**src/rtl/mem_arb_pkg.sv**
```systemverilog
// Shared types and default widths for the main-memory arbiter and the caches.
// The arbiter FSM states and the owner encoding live here so the cache blocks
// and the arbiter agree on them.
package mem_arb_pkg;

    localparam int ADDR_W_DEF = 32;
    localparam int LINE_W_DEF = 128;

    typedef enum logic [1:0] {
        IDLE = 2'd0,
        BUSY = 2'd1,
        RESP = 2'd2
    } state_t;

    typedef enum logic {
        OWN_I = 1'b0,
        OWN_D = 1'b1
    } owner_t;

endpackage

```
**src/rtl/mem_arb_pick.sv**
```systemverilog
// Combinational owner selection between the I-cache and D-cache requests.
// Build option MEM_ARB_RR_EN: when defined, simultaneous requests alternate
// using the last granted owner; otherwise the D-cache always wins a tie.
import mem_arb_pkg::*;

module mem_arb_pick (
`ifdef MEM_ARB_RR_EN
    input  owner_t last_owner,
`endif
    input  logic   ic_req,
    input  logic   dc_req,
    output logic   any_req,
    output owner_t grant
);

    // Pick the owner; grant is only meaningful while any_req is high.
    always_comb begin
        any_req = ic_req | dc_req;
        grant   = OWN_D;
`ifdef MEM_ARB_RR_EN
        if (ic_req && dc_req) begin
            grant = (last_owner == OWN_D) ? OWN_I : OWN_D;
        end else if (ic_req) begin
            grant = OWN_I;
        end
`else
        if (!dc_req && ic_req) begin
            grant = OWN_I;
        end
`endif
    end

endmodule

```
**src/rtl/mem_arbiter.sv**
```systemverilog
// Arbiter sharing the single main-memory port between the I-cache and D-cache.
// One transaction at a time: IDLE arbitrates, BUSY waits for mem_ack, RESP
// pulses the owner's done for one cycle. Build option MEM_ARB_RR_EN selects
// round-robin tie-breaking (see mem_arb_pick); default is D over I.
import mem_arb_pkg::*;

module mem_arbiter #(
    parameter int ADDR_W = ADDR_W_DEF,
    parameter int LINE_W = LINE_W_DEF
) (
    input  logic              clk,
    input  logic              rst_n,
    input  logic              ic_req,
    input  logic [ADDR_W-1:0] ic_addr,
    output logic              ic_done,
    output logic [LINE_W-1:0] ic_rdata,
    input  logic              dc_req,
    input  logic              dc_we,
    input  logic [ADDR_W-1:0] dc_addr,
    input  logic [LINE_W-1:0] dc_wdata,
    output logic              dc_done,
    output logic [LINE_W-1:0] dc_rdata,
    output logic              mem_req,
    output logic              mem_we,
    output logic [ADDR_W-1:0] mem_addr,
    output logic [LINE_W-1:0] mem_wdata,
    input  logic              mem_ack,
    input  logic [LINE_W-1:0] mem_rdata,
    output state_t            dbg_state
);

    // Handshake: each requester holds req (level) until it sees its one-cycle
    // done; mem_req is held high until the single-cycle mem_ack. mem_ack is
    // only honoured in BUSY.

    state_t state_q, state_d;
    // Owner of the current/most recent transaction; it doubles as the
    // round-robin history when that option is built in.
    owner_t owner_q;
    logic   any_req;
    owner_t grant;

    mem_arb_pick u_pick (
`ifdef MEM_ARB_RR_EN
        .last_owner (owner_q),
`endif
        .ic_req     (ic_req),
        .dc_req     (dc_req),
        .any_req    (any_req),
        .grant      (grant)
    );

    // FSM state register.
    always_ff @(posedge clk or negedge rst_n) begin
        if (!rst_n) state_q <= IDLE;
        else        state_q <= state_d;
    end

    // Next-state logic; RESP never arbitrates, so a pending request waits a cycle.
    always_comb begin
        state_d = state_q;
        case (state_q)
            IDLE:    if (any_req) state_d = BUSY;
            BUSY:    if (mem_ack) state_d = RESP;
            RESP:    state_d = IDLE;
            default: state_d = IDLE;
        endcase
    end

    // Request registers load on a grant and stay frozen through BUSY; read
    // data is captured into the owner's register on the ack.
    always_ff @(posedge clk or negedge rst_n) begin
        if (!rst_n) begin
            owner_q   <= OWN_I;
            mem_we    <= 1'b0;
            mem_addr  <= '0;
            mem_wdata <= '0;
            ic_rdata  <= '0;
            dc_rdata  <= '0;
        end else begin
            if (state_q == IDLE && any_req) begin
                owner_q <= grant;
                if (grant == OWN_D) begin
                    mem_we    <= dc_we;
                    mem_addr  <= dc_addr;
                    mem_wdata <= dc_wdata;
                end else begin
                    mem_we    <= 1'b0;
                    mem_addr  <= ic_addr;
                    mem_wdata <= '0;
                end
            end
            // Writebacks leave dc_rdata untouched.
            if (state_q == BUSY && mem_ack && !mem_we) begin
                if (owner_q == OWN_D) dc_rdata <= mem_rdata;
                else                  ic_rdata <= mem_rdata;
            end
        end
    end

    // Outputs decoded from registered state so reset forces them low at once.
    assign mem_req   = (state_q == BUSY);
    assign ic_done   = (state_q == RESP) && (owner_q == OWN_I);
    assign dc_done   = (state_q == RESP) && (owner_q == OWN_D);
    assign dbg_state = state_q;

endmodule
```
**config.mk**
```make
export PLATFORM = asap7
export DESIGN_NAME = mem_arbiter
export DESIGN_NICKNAME = d
export VERILOG_FILES = /design/src/rtl/mem_arb_pkg.sv /design/src/rtl/mem_arb_pick.sv /design/src/rtl/mem_arbiter.sv
export SDC_FILE = /design/constraint.sdc
export NUM_CORES = 1
export LEC_CHECK = 0
export BUFFER_PORTS_ARGS = -buffer_cell BUFx2_ASAP7_75t_R
export CORE_ASPECT_RATIO = 1.75
export CORE_MARGIN = 2
export CORE_UTILIZATION = 30
export CORNER = BC
export CTS_CLUSTER_SIZE = 14
export DETAILED_ROUTE_END_ITERATION = 8
export HOLD_SLACK_MARGIN = 15.0
export PLACE_DENSITY_LB_ADDON = 0.2
export SETUP_SLACK_MARGIN = 2.0
export SLEW_MARGIN = 20
export SYNTH_ARGS = -nofsm -noshare
export SYNTH_HDL_FRONTEND = slang
export SYNTH_HIERARCHICAL = 1
export SYNTH_MINIMUM_KEEP_SIZE = 0
export SYNTH_SLANG_ARGS = --single-unit
```
**constraint.sdc**
```tcl
# times in ps, capacitances in fF
create_clock -name clk -period 435 [get_ports clk]
set_input_delay 21.75 -clock clk [delete_from_list [all_inputs] [get_ports clk]]
set_output_delay 21.75 -clock clk [all_outputs]
set_load 5 [all_outputs]
```
After elaboration in Yosys (flattened, before gate mapping)
Index checks and enable logic that the tools add are counted.
Widths: inputs -> output; s select.
{ "op_classes": {"eq_ne": 4, "bitwise": 2, "reduce_logical": 12, "muxes": 7} }
{ "op_table": {"columns": ["op", "count"], "rows": [
  ["$mux 128", 1],
  ["$mux 32", 1],
  ["$logic_and 1x1->1", 6],
  ["$reduce_and 2->1", 3],
  ["$mux 2", 2],
  ["$pmux 2 s2", 1],
  ["$eq 2x1->1 const B", 1],
  ["$eq 2x2->1 const B", 1],
  ["$logic_not 1->1", 2],
  ["$logic_not 2->1", 1],
  ["$mux 1", 2],
  ["$ne 2x1->1 const B", 1],
  ["$ne 2x2->1 const B", 1],
  ["$not 1->1", 1],
  ["$or 1x1->1", 1]
]} }
{ "word_totals": {"reg_bits": 420, "output_inout_bits": 422} }

Longest topological paths before layout
Gate-level depths: netlist of run 1.
{ "depth": {"word_depth": 4, "mapped_depth": 7} }

By module
The synthesis of run 1 kept the hierarchy.
{ "by_module_without_submodules": {"columns": ["mod", "cells_per_inst", "seq_area_each_um2", "instances", "area_per_inst_um2"], "rows": [
  ["mem_arbiter", 1952, 159.214, 1, 287.066],
  ["mem_arb_pick", 3, 0.000, 1, 0.233]
]} }

Worst setup path before layout of run 1
OpenSTA, ideal clock, no wires.
{ "synth_path": {"path_kind": "register to output", "from": "reg state_q[1], in the netlist dbg_state[1]", "to": "out dc_done", "path_stages_with_launch": 5, "setup_slack_ps": 255.6, "t_arrival_ps": 157.6, "path_buffers": 2, "cell_sequence": "DFFASRHQNx1 INVx2 BUFx2 BUFx2 AND3x1"} }
{ "synth_between": {"elab_chain_cells": 2} }
{ "synth_rtl": {"columns": ["item", "line", "text"], "rows": [
  ["from (decl)", "mem_arbiter.sv:36", "state_t state_q, state_d;"],
  ["from (signal assigned)", "mem_arbiter.sv:56", "else state_q <= state_d;"],
  ["$eq 2x2->1", "mem_arbiter.sv:104", "assign dc_done = (state_q == RESP) && (owner_q == OWN_D);"],
  ["$logic_and 1x1->1", "mem_arbiter.sv:104", null],
  ["to (decl)", "mem_arbiter.sv:21", "output logic dc_done,"]
]} }
No other way between the ends.

Final worst setup path of run 1
{ "layout_path": {"from": "reg state_q[0], in the netlist dbg_state[0]", "to": "reg dc_rdata[8]"} }
{ "layout_between": {"elab_chain_cells": 4} }
{ "layout_rtl": {"columns": ["item", "line", "text"], "rows": [
  ["$eq 2x1->1", "mem_arbiter.sv:94", "if (state_q == BUSY && mem_ack && !mem_we) begin"],
  ["$logic_and 1x1->1 (2 in a row)", "mem_arbiter.sv:94", null],
  ["$reduce_and 2->1 (no source line)", null, null],
  ["to (signal assigned)", "mem_arbiter.sv:95", "if (owner_q == OWN_D) dc_rdata <= mem_rdata;"],
  ["to (decl)", "mem_arbiter.sv:22", "output logic [LINE_W-1:0] dc_rdata,"]
]} }
No other way between the ends.
A chain may end at the register's enable or synchronous reset.

==> metrics.txt, run 1 <==
hold buffer count at cts=662; Worst-Margin Slew=302 ps; worst-path fanout max=129; violation count after the first detailed-routing iteration=698; sequential area share after synthesis=roughly 55%; number of warning messages in the yosys log=33; share of final-layout standard cells stronger than drive strength 1=57.6%; Final Net Count=between 4000 and 5000; GPL Wtd Cong=0.605; total power divided by cell area=20800 nW/um2; Post-DP HPWL=roughly 7800 um; Critical-path top delay cell=OR5x1; flip-flop and latch area=between 150 and 200 um2; final critical-path setup slack=115 ps; clock sinks=420; total length of routed M3 wires=4990 um; critical path launch point type=flip-flop; CP cell instances=BUFx3 -> BUFx6f -> OR5x1 -> BUFx2 -> OA21x2; M4 layer wire length in the routed design=between 2000 and 2500 um; area of the multi-input gates=91.7 um2; total core area=951 um2; Yosys reg bits=420; leading post-synthesis cells by instance count=INVx1, DFFASRHQNx1, OA21x2, OR5x1, BUFx2; most used flip-flop cell after synthesis=DFFASRHQNx1; sum of overflow across all layers after global routing=0; count of buffers added by post-CTS timing repair for setup=0; Async S/R FF share, synth=100%; remaining design rule violation count=0; worst ir drop on vdd=8.18 mV; most common cell in the synthesized netlist=INVx1; clock network latency to the later pin of the worst-skew pair=70 ps; leakage=approximately 230 nW; top-level port count=748; final cycle utilization of the critical path=73.4%; ANT cells=0; design area=around 460 um2; accumulated negative setup slack=0 ps; total count of hold-check failures in the final report=0; Clock transition at path regs=about 10 ps; synthesized area per cell=0.147 um2; via count of the first global-routing pass=24400; Layout fillers=4611; Crit Path Class=flip-flop to flip-flop; number of optimization iterations in the first detailed-route pass=4; Worst path top cell family by delay=buffers and inverters; GR Util All Layers=10.2%; number of distinct library cells after synthesis=22; worst-case headroom to the max-slew limit=5.56%; number of levels the H-tree was split into=2; Post-Syn Instances=1955; CTS tree=built; Initial Util=between 30 and 40%; area enclosed by the die boundary=1230 um2; number of port buffers=between 700 and 800; Data arrival, critical path=approximately 380 ps; overall via count from detail_route=30200; total setup violations reported at the end of the flow=0; setup repair after global routing missed its margin=false; post-placement worst setup slack=161 ps; Syn Std Cell Area=287 um2; number of pins exceeding their max-slew limit in the final report=0; area grow syn2layout=60.4%; largest area contributor in the netlist=DFFASRHQNx1; Worst Path Required=498 ps; chip height=44.9 um; maximum clock frequency=3130 MHz; number of rows in the core area=151; top cell type's share of synthesized area=55.4%; kind of end point of the critical path=flip-flop; cell area after placement=357 um2; global-route wire length before repair=15600 um; run status=finished, final reports clean; Avg WL per Cell=between 2 and 3 um; via count normalized by instance count=between 6 and 7; Bufs on Longest Clock Path=3; worst reg-to-reg setup slack=roughly 120 ps; clock skew=6.28 ps; wire length reported by the detailed router=11500 um; clk root buf=BUFx8; biggest cell delay along the critical path=62 ps; sum of routed wire segments on M2=a little under 4000 um; MaxCap Viol Count=0; number of CTS-inserted buffers=35; largest cells by area after synthesis=DFFASRHQNx1, OR5x1, OA21x2; post-layout min period=320 ps; pin count of the biggest net entering global routing=~130; top routing layer used=M6; type of the tightest min-delay check=input port to flip-flop; sum of buffers and inverters on the critical path=3; die width=27.4 um; remaining antenna violation count after routing=0
-- cells in the final DEF (no fill, tap or decap), types with 34 or more instances in the layout --
cell / instances
BUFx16f: 34
AO21x1: 62
TIEHIx1: 420
AO21x2: 69
AND3x1: 132
DFFASRHQNx1: 420
OR5x1: 256
BUFx2: 2001
INVx1: 451
OA21x2: 256
-- path summary, 6_finish.rpt --
kind / cells past startpoint / start / end
setup / recovery: 5 / dbg_state[0] / dc_rdata[8]
hold / removal: 5 / mem_rdata[117] / dc_rdata[117]
setup reg to reg: 5 / dbg_state[0] / dc_rdata[8]
hold reg to reg: 2 / dc_rdata[117] / dc_rdata[117]
max in group asynchronous: 6 / rst_n / mem_wdata[1]
min in group asynchronous: 5 / rst_n / dc_rdata[65]
-- kinds of logic after synthesis --
group / count (synthesis) / synth area share (%)
flip-flops: 420 / 55.4
buffers and inverters: 654 / 12.7
other: 1 / 0.0152
AO/OA/AOI/OAI: 451 / 16.0
AND/OR/NAND/NOR: 429 / 15.8
-- per-stage QoR --
stage | cells | power [mW] | hold slack, ps | utilization (%)
floorplan | 2374 | 6.38 | 4.85 | -
global placement | 3261 | 7.60 | 36.2 | 37.6
detailed placement | 3261 | 7.62 | 36.3 | 37.6
CTS | 3960 | 9.39 | -26.9 | 43.8
global route | 4556 | 9.87 | 15.2 | 48.4
finish | 4556 | 9.58 | 18.3 | 48.4
-- routing by layer --
metal	vias to the layer above	global-route usage (%)
M7	-	0
M3	2821	18.4
M4	262	8.59
M6	0	0
M5	4	1.92
M2	16300	21.8
M1	10800	-
-- final cells by class --
| class | instances | area share (%) |
|---|---|---|
| Clock buffer | 37 | 2.42 |
| Inverter | 455 | 4.35 |
| Multi-Input combinational cell | 880 | 19.9 |
| Sequential cell | 420 | 34.6 |
| Tap cell | 302 | 1.91 |
| Tie cell | 420 | 3.99 |
| Timing Repair Buffer | 2042 | 32.9 |
-- flip-flops by register name (all words and copies together) (netlist names) --
register and flops:
ic_rdata 128, mem_addr 32, owner_q 1, dbg_state 2
mem_we 1, mem_wdata 128, dc_rdata 128
-- tightest hold or removal path: stages --
cell and delay [ps]:
BUFx2 12, BUFx2 12, BUFx2 12, OR5x1 15
OA21x2 13
-- report_power, final --
group | switching, mW | leakage, nW | internal (mW)
registers | 0.258 | 50.0 | 2.55
clock network | 0.544 | 11.2 | 0.720
logic | 3.22 | 169 | 2.29
total | 4.03 | 230 | 5.56
(Power assumes the default switching activity.)
==> run 2: changes to the inputs <==
--- a/config.mk
+++ b/config.mk
@@ -5,6 +5,7 @@
 export SDC_FILE = /design/constraint.sdc
 export NUM_CORES = 1
 export LEC_CHECK = 0
+export ABC_AREA = 1
 export BUFFER_PORTS_ARGS = -buffer_cell BUFx2_ASAP7_75t_R
 export CORE_ASPECT_RATIO = 1.75
 export CORE_MARGIN = 2
==> constraint.sdc (replaced) <==
# times in ps, capacitances in fF
create_clock -name clk -period 290 [get_ports clk]
set_input_delay 14.5 -clock clk [delete_from_list [all_inputs] [get_ports clk]]
set_output_delay 14.5 -clock clk [all_outputs]
set_load 5 [all_outputs]
==> metrics.txt, run 2 <==
setup repair after global routing missed its margin=false; CTS tree=built; Post-Syn Instances=2330 (+19%); number of CTS-inserted buffers=35 (unchanged); Async S/R FF share, synth=100% (unchanged); biggest cell delay along the critical path=59 ps (-2 ps); global-route wire length before repair=16100 um (+3.0%); number of distinct library cells after synthesis=20 (-9.1%); Critical Path Source=dbg_state[1]; most common cell in the synthesized netlist=INVx1; sum of buffers and inverters on the critical path=2 (-1); sum of routed wire segments on M2=4170 um (+6.5%); number of port buffers=747 (unchanged); Worst-Margin Slew=242 ps (-60.7 ps); final cycle utilization of the critical path=92.6% (+19 points); Yosys reg bits=420 (unchanged); Crit Path Class=flip-flop to flip-flop; area grow syn2layout=61.8%; number of optimization iterations in the first detailed-route pass=4 (unchanged); fraction of the core area covered by cells at the end of the flow=49.0% (+0.55 points); GPL Wtd Cong=0.566 (-6.4%); worst reg-to-reg setup slack=21 ps (-94 ps); Data arrival, critical path=320 ps (-62 ps); die width=29.8 um (+8.7%); GR Util All Layers=8.78% (-1.4 points); Worst Path Required=342 ps (-156 ps); CP cell instances=AND3x2 -> BUFx6f -> NOR2x1 -> AOI21x1 -> BUFx2; sum of overflow across all layers after global routing=0 (unchanged); clock sinks=420 (unchanged); chip height=49.1 um (+9.3%); overall via count from detail_route=31700 (+4.8%); Clock transition at path regs=11 ps (about the same); clock network latency to the later pin of the worst-skew pair=66 ps (-5 ps); synthesized area per cell=0.150 um2 (+1.8%); startpoint of the tightest hold check path=dc_addr[13]; leading post-synthesis cells by instance count=INVx1, DFFASRHQNx1, OAI21x1; Initial Util=30.3% (+0.062 points); cell area after placement=425 um2 (+19%); post-layout min period=269 ps (-50.9 ps); hold_ws=-6.87 ps (-25.2 ps); number of levels the H-tree was split into=2 (unchanged); launching point of the worst reg2reg path=dbg_state[1]; run status=finished, violations left; kind of end point of the critical path=flip-flop; maximum clock frequency=3720 MHz (+19%); clock skew=5.41 ps (-0.877 ps); via count of the first global-routing pass=25900 (+6.3%); total setup violations reported at the end of the flow=0 (unchanged); remaining antenna violation count after routing=0 (unchanged); count of buffers added by post-CTS timing repair for setup=0 (unchanged); most used flip-flop cell after synthesis=DFFASRHQNx1; MaxCap Viol Count=0 (unchanged); Syn Std Cell Area=349 um2 (+21%); area enclosed by the die boundary=1460 um2 (+19%); Final Net Count=5495 (+20%); commonest non-fill, non-tap cell in the layout=BUFx2; ANT cells=0 (unchanged); violation count after the first detailed-routing iteration=414 (-41%); worst ir drop on vdd=10.3 mV (+26%); total core area=1150 um2 (+21%); remaining design rule violation count=0 (unchanged); number of pins exceeding their max-slew limit in the final report=0 (unchanged); top library cells by usage in the layout, fill and taps aside=BUFx2, INVx1, DFFASRHQNx1, TIEHIx1, OAI21x1; critical path launch point type=flip-flop; M4 layer wire length in the routed design=1730 um (-24%); top-level port count=748 (unchanged); total length of routed M3 wires=5380 um (+7.7%); top cell type's share of synthesized area=45.7% (-9.8 points); failing checks=hold timing; via count normalized by instance count=5.67 (-14%); final critical-path setup slack=21.4 ps (-94.1 ps); top flop regs=dc_rdata (128), ic_rdata (128), mem_wdata (128); Post-DP HPWL=8090 um (+4.3%); post-placement worst setup slack=56.6 ps (-104 ps); sequential area share after synthesis=45.7% (-9.8 points); worst-case headroom to the max-slew limit=24.5% (+19 points); clk root buf=BUFx16f; accumulated negative setup slack=0 ps (unchanged); number of rows in the core area=166 (+9.9%); Worst path top cell family by delay=simple AND/OR/NAND/NOR gates; leakage=289 nW (+25%); number of warning messages in the yosys log=33 (unchanged); largest cells by area after synthesis=DFFASRHQNx1, OAI21x1, NAND3x1; design area=564 um2 (+22%); Bufs on Longest Clock Path=3 (unchanged); hold buffer count at cts=777 (+17%); wire length reported by the detailed router=11700 um (+2.4%); largest area contributor in the netlist=DFFASRHQNx1; Avg WL per Cell=2.10 um (-16%); type of the tightest min-delay check=input port to flip-flop; total power divided by cell area=28100 nW/um2 (+35%); total count of hold-check failures in the final report=32 (+32); share of final-layout standard cells stronger than drive strength 1=54.0% (-3.6 points); Critical-path top delay cell=DFFASRHQNx1; worst-path fanout max=61 (-53%); pin count of the biggest net entering global routing=65 (-50%); post-cts gate resize count=0
run 2: cell types whose count changed after synthesis, moves of 32 or more:
cell and delta:
AO21x2 -69, NAND2x1 +153, OA21x2 -256, INVx1 +127, BUFx4f +38, OA211x2 -32
NAND3x1 +256, OAI21x1 +387, NOR2x1 +64, OR5x1 -256, BUFx2 -80, AND3x1 -129
NAND2x2 +204
run 2: metal layers:
| metal | vias up | GRT usage [%] | share of wire (%) |
|---|---|---|---|
| M7 | - | 0 | 0 |
| M6 | 0 | 0 | 0 |
| M5 | 8 | 2.47 | 4.0 |
| M4 | 352 | 6.11 | 15 |
| M3 | 1951 | 16.2 | 46 |
| M2 | 17100 | 18.7 | 35 |
| M1 | 12200 | - | - |
run 2: through the flow:
| step | power [mW] | hold WS [ps] | std cells |
|---|---|---|---|
| after floorplan | 10.4 | -2.40 | 2749 |
| after global placement | 12.2 | 21.5 | 3840 |
| after detailed placement | 12.2 | 20.7 | 3840 |
| after CTS | 15.3 | -42.6 | 4653 |
| after global routing | 16.5 | -11.7 | 5584 |
| final | 15.9 | -6.87 | 5584 |
run 2: final timing paths:
check / cells after the start / end
setup / recovery: 5 / mem_addr[7]
hold / removal: 6 / mem_addr[13]
setup reg to reg: 5 / mem_addr[7]
hold reg to reg: 3 / ic_rdata[34]
max in group asynchronous: 7 / dc_rdata[113]
min in group asynchronous: 6 / dc_rdata[34]
run 2: logic make-up after synthesis:
family | synth area share, %
DFF | 45.7
other | 0.0125
buffers and inverters | 12.7
and+or+nand+nor | 26.8
AOI/OAI and AO/OA | 14.8
run 2: cell type report:
cell class / count / area (um2)
tie cells: 420 / 18.4
repair buffers: 2539 / 189
clock buffers: 35 / 14.7
inverters: 585 / 25.8
well taps: 416 / 12.1
fillers: 5723 / 588
multi-input cells: 1168 / 145
clock inverters: 1 / 0.146
flip-flops and latches: 420 / 159
run 2: report_power, final:
group	internal, mW	total, mW	leakage, nW	switching (mW)
registers	3.49	3.80	47.5	0.306
clock network	1.54	2.39	15.5	0.851
logic	3.49	9.68	226	6.19
total	8.52	15.9	289	7.35
run 2: worst reg2reg max path, stage by stage, from the launching register on:
cell and delay [ps]:
DFFASRHQNx1 59, AND3x2 46, BUFx6f 35, NOR2x1 83
AOI21x1 14, BUFx2 18
==> run 3: changes to the inputs <==
--- a/config.mk
+++ b/config.mk
@@ -6,15 +6,17 @@
 export NUM_CORES = 1
 export LEC_CHECK = 0
 export ABC_AREA = 1
-export BUFFER_PORTS_ARGS = -buffer_cell BUFx2_ASAP7_75t_R
+export BUFFER_PORTS_ARGS = -buffer_cell BUFx4_ASAP7_75t_R
 export CORE_ASPECT_RATIO = 1.75
 export CORE_MARGIN = 2
 export CORE_UTILIZATION = 30
 export CORNER = BC
 export CTS_CLUSTER_SIZE = 14
 export DETAILED_ROUTE_END_ITERATION = 8
+export GPL_ROUTABILITY_DRIVEN = 0
 export HOLD_SLACK_MARGIN = 15.0
 export PLACE_DENSITY_LB_ADDON = 0.2
+export RECOVER_POWER = 25
 export SETUP_SLACK_MARGIN = 2.0
 export SLEW_MARGIN = 20
 export SYNTH_ARGS = -nofsm -noshare
==> metrics.txt, run 3 (same netlist as run 2, synthesis figures left out) <==
number of rows in the core area=166 (unchanged); worst-case headroom to the max-slew limit=39.5% (+15 points); hold_ws=20.5 ps (+27.4 ps); clock sinks=420 (unchanged); global-route wire length before repair=16200 um (+1.0%); number of optimization iterations in the first detailed-route pass=4 (unchanged); Initial Util=30.3% (unchanged); Avg WL per Cell=2.13 um (+1.1%); GR Util All Layers=8.92% (+0.14 points); clock network latency to the later pin of the worst-skew pair=66 ps (about the same); clock skew=5.75 ps (+0.340 ps); fraction of the core area covered by cells at the end of the flow=50.7% (+1.7 points); setup repair after global routing missed its margin=false; maximum clock frequency=3790 MHz (+1.8%); via count normalized by instance count=5.67 (+0.11%); Bufs on Longest Clock Path=3 (unchanged); top library cells by usage in the layout, fill and taps aside=BUFx2, BUFx4, INVx1; remaining design rule violation count=0 (unchanged); leakage=310 nW (+7.4%); Data arrival, critical path=315 ps (-5 ps); commonest non-fill, non-tap cell in the layout=BUFx2; overall via count from detail_route=31600 (-0.32%); Clock transition at path regs=12 ps (about the same); type of the tightest min-delay check=input port to flip-flop; Crit Path Class=flip-flop to flip-flop; CTS tree=built; violation count after the first detailed-routing iteration=426 (+2.9%); sum of routed wire segments on M2=4260 um (+2.4%); Total Power=16.5 mW (+4.2%); pin count of the biggest net entering global routing=77 (+18%); number of CTS-inserted buffers=35 (unchanged); number of port buffers=747 (unchanged); number of pins exceeding their max-slew limit in the final report=0 (unchanged); hold buffer count at cts=779 (+0.26%); count of buffers added by post-CTS timing repair for setup=0 (unchanged); Worst-Margin Slew=194 ps (-47.8 ps); top flop regs=dc_rdata (128), ic_rdata (128), mem_wdata (128); post-layout min period=264 ps (-4.74 ps); total core area=1150 um2 (unchanged); wire length reported by the detailed router=11800 um (+0.66%); M4 layer wire length in the routed design=1700 um (-1.5%); die width=29.8 um (unchanged); share of final-layout standard cells stronger than drive strength 1=53.8% (-0.21 points); accumulated negative setup slack=0 ps (unchanged); chip height=49.1 um (unchanged); number of levels the H-tree was split into=2 (unchanged); critical path launch point type=flip-flop; worst-path fanout max=48 (-21%); MaxCap Viol Count=0 (unchanged); remaining antenna violation count after routing=0 (unchanged); total count of hold-check failures in the final report=0 (-100%); Final Net Count=5471 (-0.44%); total power divided by cell area=28300 nW/um2 (+0.76%); area enclosed by the die boundary=1460 um2 (unchanged); total length of routed M3 wires=5430 um (+0.89%); final cycle utilization of the critical path=91.0% (-1.6 points); area grow syn2layout=67.4%; worst ir drop on vdd=9.41 mV (-8.7%); Post-DP HPWL=8160 um (+0.85%); ANT cells=0 (unchanged); Worst Path Required=341 ps (about the same); top-level port count=748 (unchanged); run status=finished, final reports clean; clk root buf=BUFx16f; sum of overflow across all layers after global routing=0 (unchanged); total setup violations reported at the end of the flow=0 (unchanged); via count of the first global-routing pass=26100 (+0.47%); kind of end point of the critical path=flip-flop
-- run 3: cell types whose count changed in the layout (fill, tap and decap cells not counted), moves of 2 or more --
cell	change
BUFx4	+746
BUFx24	-2
BUFx2	-762
BUFx3	-7
-- run 3: layout make-up --
| type | count | area, um2 |
|---|---|---|
| fill | 5674 | 568 |
| timing repair buffer | 2515 | 208 |
| sequential | 420 | 159 |
| multi-input combinational | 1168 | 145 |
| inverter | 585 | 25.8 |
| tie | 420 | 18.4 |
| clock buffer | 35 | 14.7 |
| tap | 416 | 12.1 |
| clock inverter | 1 | 0.146 |
-- run 3: power breakdown --
part | total [mW] | switching, mW | internal (mW) | leakage (nW)
Clock | 2.39 | 0.854 | 1.54 | 15.5
Combinational | 10.3 | 6.19 | 4.16 | 247
Sequential | 3.80 | 0.306 | 3.49 | 47.5
Total | 16.5 | 7.35 | 9.19 | 310
-- run 3: critical path, stage by stage, from the launching register on --
cell and delay (ps):
DFFASRHQNx1 59, AND3x2 38, BUFx3 51, NOR2x1 25, AOI21x1 13, BUFx2 18
-- run 3: stage by stage --
stage | worst slack [ps] | instances | area (um2)
after floorplan | 96.0 | 2749 | 367
after global placement | 53.3 | 3851 | 447
after detailed placement | 54.3 | 3851 | 447
after CTS | 14.9 | 4666 | 519
after global routing | 18.2 | 5560 | 584
final | 26.1 | 5560 | 584
-- run 3: worst paths after layout --
kind | startpoint | endpoint | slack (ps) | cells after the start
min in group asynchronous | rst_n | ic_rdata[29] | 49 | 6
worst max-delay path | dbg_state[1] | mem_addr[6] | 26 | 5
worst min register to register | dc_rdata[94] | dc_rdata[94] | 46 | 3
max in group asynchronous | rst_n | mem_addr[24] | 115 | 8
worst max register to register | dbg_state[1] | mem_addr[6] | 26 | 5
worst min-delay path | dc_wdata[12] | mem_wdata[12] | 21 | 8
-- run 3: per-layer routing --
| layer | GRT usage (%) | vias to the layer above | part of all wire (%) |
|---|---|---|---|
| M1 | - | 12200 | - |
| M4 | 6.03 | 344 | 14 |
| M2 | 19.1 | 17200 | 36 |
| M3 | 16.6 | 1834 | 46 |
| M7 | 0 | - | 0 |
| M5 | 2.25 | 8 | 3.6 |
| M6 | 0 | 0 | 0.068 |
